==> src/rtl/hilo_muldiv.sv <==
// HI/LO register pair with single-cycle multiply and a 32-step restoring divider.
// Divides occupy the unit for WIDTH+1 cycles and can be flushed by md_cancel.
module hilo_muldiv #(
    parameter int WIDTH = 32
) (
    input  logic             clk,
    input  logic             rst,
    input  logic             md_start,
    input  logic [2:0]       md_op,
    input  logic [WIDTH-1:0] X,
    input  logic [WIDTH-1:0] Y,
    input  logic             md_cancel,
    output logic             md_busy,
    output logic             md_done,
    output logic [WIDTH-1:0] hi_out,
    output logic [WIDTH-1:0] lo_out,
    output logic             div_by_zero
);
    localparam int CW = $clog2(WIDTH);
    localparam logic [2:0] OP_MULT  = 3'd1;
    localparam logic [2:0] OP_MULTU = 3'd2;
    localparam logic [2:0] OP_DIV   = 3'd3;
    localparam logic [2:0] OP_DIVU  = 3'd4;
    localparam logic [2:0] OP_MTHI  = 3'd5;
    localparam logic [2:0] OP_MTLO  = 3'd6;

    typedef enum logic [1:0] {S_IDLE, S_DIV, S_FIX} state_t;

    state_t             r_state, w_nxt;
    logic [WIDTH-1:0]   r_hi, r_lo;
    logic               r_done, r_dbz;
    logic [WIDTH-1:0]   r_q, r_rem, r_dvs, r_xorig;
    logic               r_sq, r_sr, r_zero;
    logic [CW-1:0]      r_cnt;
    logic               w_accept;

    // Sign-extend only for MULT so one 2W-bit multiplier serves both flavours.
    logic               w_sext;
    logic [2*WIDTH-1:0] w_mx, w_my, w_prod;
    assign w_sext = (md_op == OP_MULT);
    assign w_mx   = {{WIDTH{w_sext & X[WIDTH-1]}}, X};
    assign w_my   = {{WIDTH{w_sext & Y[WIDTH-1]}}, Y};
    assign w_prod = w_mx * w_my;

    logic [WIDTH-1:0]   w_xabs, w_yabs;
    assign w_xabs = X[WIDTH-1] ? -X : X;
    assign w_yabs = Y[WIDTH-1] ? -Y : Y;

    // Partial remainder needs one extra bit since an unsigned divisor may use all WIDTH bits.
    logic [WIDTH:0]     w_rem_sh;
    logic [WIDTH+1:0]   w_sub;
    logic               w_borrow;
    logic [WIDTH-1:0]   w_rem_nxt;
    assign w_rem_sh  = {r_rem, r_q[WIDTH-1]};
    assign w_sub     = {1'b0, w_rem_sh} - {2'b00, r_dvs};
    assign w_borrow  = w_sub[WIDTH+1];
    assign w_rem_nxt = w_borrow ? w_rem_sh[WIDTH-1:0] : w_sub[WIDTH-1:0];

    logic [WIDTH-1:0]   w_q_fix, w_r_fix;
    assign w_q_fix = r_sq ? -r_q : r_q;
    assign w_r_fix = r_sr ? -r_rem : r_rem;

    always_comb begin
        w_nxt    = r_state;
        w_accept = 1'b0;
        case (r_state)
            S_IDLE: begin
                w_accept = md_start && !md_cancel && (md_op != 3'd0) && (md_op != 3'd7);
                if (w_accept && (md_op == OP_DIV || md_op == OP_DIVU))
                    w_nxt = S_DIV;
            end
            S_DIV: begin
                if (md_cancel)
                    w_nxt = S_IDLE;
                else if (r_cnt == CW'(WIDTH - 1))
                    w_nxt = S_FIX;
            end
            S_FIX:   w_nxt = S_IDLE;
            default: w_nxt = S_IDLE;
        endcase
    end

    always_ff @(posedge clk or posedge rst) begin
        if (rst) begin
            r_state <= S_IDLE;
            r_hi    <= '0;
            r_lo    <= '0;
            r_done  <= 1'b0;
            r_dbz   <= 1'b0;
            r_q     <= '0;
            r_rem   <= '0;
            r_dvs   <= '0;
            r_xorig <= '0;
            r_sq    <= 1'b0;
            r_sr    <= 1'b0;
            r_zero  <= 1'b0;
            r_cnt   <= '0;
        end else begin
            r_state <= w_nxt;
            r_done  <= (r_state == S_FIX) && !md_cancel;
            case (r_state)
                S_IDLE: if (w_accept) begin
                    r_dbz <= 1'b0;
                    case (md_op)
                        OP_MULT, OP_MULTU: {r_hi, r_lo} <= w_prod;
                        OP_MTHI: r_hi <= X;
                        OP_MTLO: r_lo <= X;
                        default: begin
                            r_q     <= (md_op == OP_DIV) ? w_xabs : X;
                            r_dvs   <= (md_op == OP_DIV) ? w_yabs : Y;
                            r_sq    <= (md_op == OP_DIV) && (X[WIDTH-1] ^ Y[WIDTH-1]);
                            r_sr    <= (md_op == OP_DIV) && X[WIDTH-1];
                            r_zero  <= (Y == '0);
                            r_xorig <= X;
                            r_rem   <= '0;
                            r_cnt   <= '0;
                        end
                    endcase
                end
                S_DIV: if (!md_cancel) begin
                    r_rem <= w_rem_nxt;
                    r_q   <= {r_q[WIDTH-2:0], ~w_borrow};
                    r_cnt <= r_cnt + 1'b1;
                end
                S_FIX: if (!md_cancel) begin
                    r_hi  <= r_zero ? r_xorig : w_r_fix;
                    r_lo  <= r_zero ? '1 : w_q_fix;
                    r_dbz <= r_zero;
                end
                default: ;
            endcase
        end
    end

    assign md_busy     = (r_state != S_IDLE);
    assign md_done     = r_done;
    assign hi_out      = r_hi;
    assign lo_out      = r_lo;
    assign div_by_zero = r_dbz;
endmodule

==> config.mk <==
export PLATFORM = asap7
export DESIGN_NAME = hilo_muldiv
export DESIGN_NICKNAME = d
export VERILOG_FILES = /design/src/rtl/hilo_muldiv.sv
export SDC_FILE = /design/constraint.sdc
export NUM_CORES = 2
export LEC_CHECK = 0
export BUFFER_PORTS_ARGS = -buffer_cell BUFx2_ASAP7_75t_R
export CAP_MARGIN = 20
export CELL_PAD_IN_SITES_DETAIL_PLACEMENT = 1
export CELL_PAD_IN_SITES_GLOBAL_PLACEMENT = 1
export CORE_MARGIN = 1.2
export CORE_UTILIZATION = 55
export CORNER = BC
export DETAILED_ROUTE_END_ITERATION = 12
export PLACE_DENSITY = 0.95
export REMOVE_ABC_BUFFERS = 1
export SYNTH_ARGS = -nofsm -noshare
export SYNTH_HDL_FRONTEND = slang
export SYNTH_SLANG_ARGS = --single-unit
==> constraint.sdc <==
# times in ps, capacitances in fF
create_clock -name clk -period 1750 [get_ports clk]
set_input_delay 262.5 -clock clk [delete_from_list [all_inputs] [get_ports clk]]
set_output_delay 262.5 -clock clk [all_outputs]
set_load 1 [all_outputs]
==> metrics.csv <==
stage,metric,value,unit
sta,Slew Limit Fails,0,
setup_path,CP max stage cell,FAx1,
routing,DR iter-0 viols,1484,
setup_path,critical path peak fanout,30,
die,# IOs,138,
sta,Achievable Freq,791,MHz
setup_path,cell mode on critical path,INVx1,
die,Initial Util,0.553,
sta,Final setup viols,0,
placed_design,global placement routability congestion,0.624,
clocking,# clock sinks,204,
finish,"most common cell after layout, fill and taps aside",INVx1,
clocking,Max H-tree Level,1,
finish,"Area growth, synth to finish",0.983,%
clocking,post-CTS setup buffer count,0,
clocking,# hold bufs at CTS,0,
setup_path,Critical R2R Launch,r_rem[0],
routing,drt total wl,25600,µm
hold_path,Hold Crit Start,lo_out[4],
logic_synthesis,Yosys reg bits,204,
sta,RSZ-0062 raised after global routing,false,
setup_path,worst setup path start,X[31],
die,Die W,39.8,µm
sta,Worst-Margin Slew,238,ps
sta,setup TNS,0,ps
finish,Final nets,8143,
global_routing,global-route wire length before repair,37500,µm
logic_synthesis,Synth warnings,1,
logic_synthesis,Syn Inst Count,7068,
setup_path,biggest cell delay along the critical path,110,ps
die,DIE AREA,1590,µm²
global_routing,global-route usage over all layers,0.192,
clocking,Max clock buf depth,3,
routing,DRC violations left,0,
routing,TritonRoute pass-1 iters,5,
job,Max Cap Viol,0,
logic_synthesis,Syn Std Cell Area,770,µm²
logic_synthesis,"Seq/Total Area, Yosys",0.100,
clocking,post-cts gate resize count,0,
clocking,clk slew on worst S/H paths,14,ps
logic_synthesis,synthesized area per cell,0.109,µm²
sta,Final Hold Viols,0,
setup_path,Setup crit end kind,flop,
clocking,CTS tree,built,
clocking,root buf cell,BUFx8,
die,core area,1390,µm²
sta,minimum clock period,1264,ps
routing,Final ANT Viol Nets,0,
finish,share of cells above drive strength 1,0.345,
die,Site Rows,138,
status,status,finished clean,
die,Die Y,39.8,µm
sta,Tcrit/Tclk final,0.722,
sta,Slew HR,0.257,
finish,diode count,0,
routing,vias per cell,8.19,
setup_path,CP Data Required Time,1796,ps
finish,most frequent cells in the layout,"1,985 x INVx1, 1,099 x AND2x2, 1,023 x FAx1",
clocking,Clock Latency Late Sink,64,ps
global_routing,largest net degree at the start of global routing,118,
global_routing,total grt overflow,0,
global_routing,number of global-route vias before repair,60900,
routing,WL/cell,3.46,µm
sta,Worst Clk Skew,7.73,ps
routing,routed via count,60600,
setup_path,Crit Path Class,input port to flop,
hold_path,HP Class,flop to flop,
placed_design,Final HPWL DP,17900,µm
logic_synthesis,Netlist cell types,40,
setup_path,Crit path arrival time,1309,ps
clocking,total clock buffers created by CTS,12,
placed_design,I/O Buffers,137,
setup_path,critical path launch point type,input port,
[kinds of logic (layout without fill, tap and decap cells)]
kind of cell               Yosys count  in the layout  synth area share
other                                1            204         0.0000568
AOI/OAI and AO/OA                  777            777             0.110
DFF                                204            204             0.100
and+or+nand+nor                   1960           1960             0.225
buffers and inverters             2398           2182             0.152
xor gates and xnor gates           569            569             0.119
adders and majority gates         1159           1159             0.294
[synth_stat cells]
library cell,count,area (µm²)
INVx1,1986,86.9
OA31x2,1,0.219
NOR2x1,175,15.3
OA21x2,224,22.9
AOI21x1,54,6.30
AND2x2,1099,96.1
OR2x2,108,9.45
AO21x1,201,17.6
AO222x2,2,0.350
AO31x2,2,0.467
AOI221x1,2,0.408
NAND2x1,272,23.8
NOR3x1,2,0.321
OA22x2,15,2.19
AND3x1,101,8.84
BUFx3,2,0.175
OAI22x1,11,1.60
NAND3x1,4,0.642
AND5x1,12,1.40
OA222x2,5,0.875
AO221x1,39,5.69
OAI21x1,89,10.4
AO32x1,42,4.90
AO211x2,1,0.233
AND4x1,24,2.45
XOR2x2,170,27.3
OR3x1,143,12.5
AOI22x1,4,0.583
FAx1,1023,209
DFFASRHQNx1,204,77.3
BUFx2,410,29.9
TIEHIx1,1,0.0437
OR3x2,1,0.102
MAJx2,136,17.8
AOI211x1,3,0.525
OR4x1,13,1.33
OR5x1,6,0.700
AO22x1,11,1.44
XNOR2x2,399,64.0
OA211x2,71,8.28
[worst max-delay path: cells and delay by family]
| kind | cells | cell delay, ps |
|---|---|---|
| compound gates | 8 | 181 |
| fa+ha+maj | 5 | 297 |
| simple gates | 3 | 68 |
| xor+xnor | 4 | 145 |
| buf+inv | 8 | 303 |
[per-stage QoR]
| stage | cells | hold slack [ps] | cell area, µm² | utilization | setup WS (ps) |
|---|---|---|---|---|---|
| 2_1_floorplan | 6859 | 36.9 | 749 | - | 580 |
| 3_3_place_gp | 7380 | 38.2 | 772 | 0.555 | 529 |
| 3_5_place_dp | 7381 | 39.0 | 773 | 0.555 | 494 |
| 4_1_cts | 7401 | 39.2 | 778 | 0.559 | 523 |
| 5_1_grt | 7401 | 40.5 | 778 | 0.559 | 475 |
| 6_report | 7401 | 39.0 | 778 | 0.559 | 486 |
[worst paths after layout]
| check | slack, ps | to | depth (start not counted) |
|---|---|---|---|
| min reg2reg | 39 | lo_out[4] | 1 |
| max | 486 | hi_out[29] | 28 |
| max reg2reg | 1226 | r_rem[27] | 14 |
| min in group asynchronous | 210 | lo_out[3] | 2 |
| max in group asynchronous | 1338 | r_q[0] | 4 |
| min | 39 | lo_out[4] | 1 |
[area by class of cell]
| cell class | count | area, µm² |
|---|---|---|
| Fill cell | 10500 | 615 |
| Tap cell | 346 | 10.1 |
| Inverter | 1986 | 86.9 |
| Clock inverter | 3 | 0.525 |
| Clock buffer | 17 | 4.45 |
| Multi-Input combinational cell | 4465 | 576 |
| Tie cell | 204 | 8.92 |
| Sequential cell | 204 | 77.3 |
| Timing Repair Buffer | 176 | 13.7 |
[registers in the layout, summed over array words and instances (netlist names), 2 cells and up]
register and count:
r_state 2, r_dvs 32, r_q 32, lo_out 32
r_rem 32, r_cnt 5, hi_out 32, r_xorig 32
[routing by layer]
layer  share of wire  wire [µm]  up-vias  global-route usage
M4              0.17       4320     1291              0.0731
M1                 -          -    18100                   -
M3              0.52      13300     6772               0.422
M2              0.24       6160    34400               0.367
M6           0.00078         20       16           0.0000776
M5             0.066       1700       35              0.0741
M7            0.0022         55        -             0.00340
Power is not shown: default switching activity piles up to over one toggle a cycle in this logic, so the estimate is an artifact.
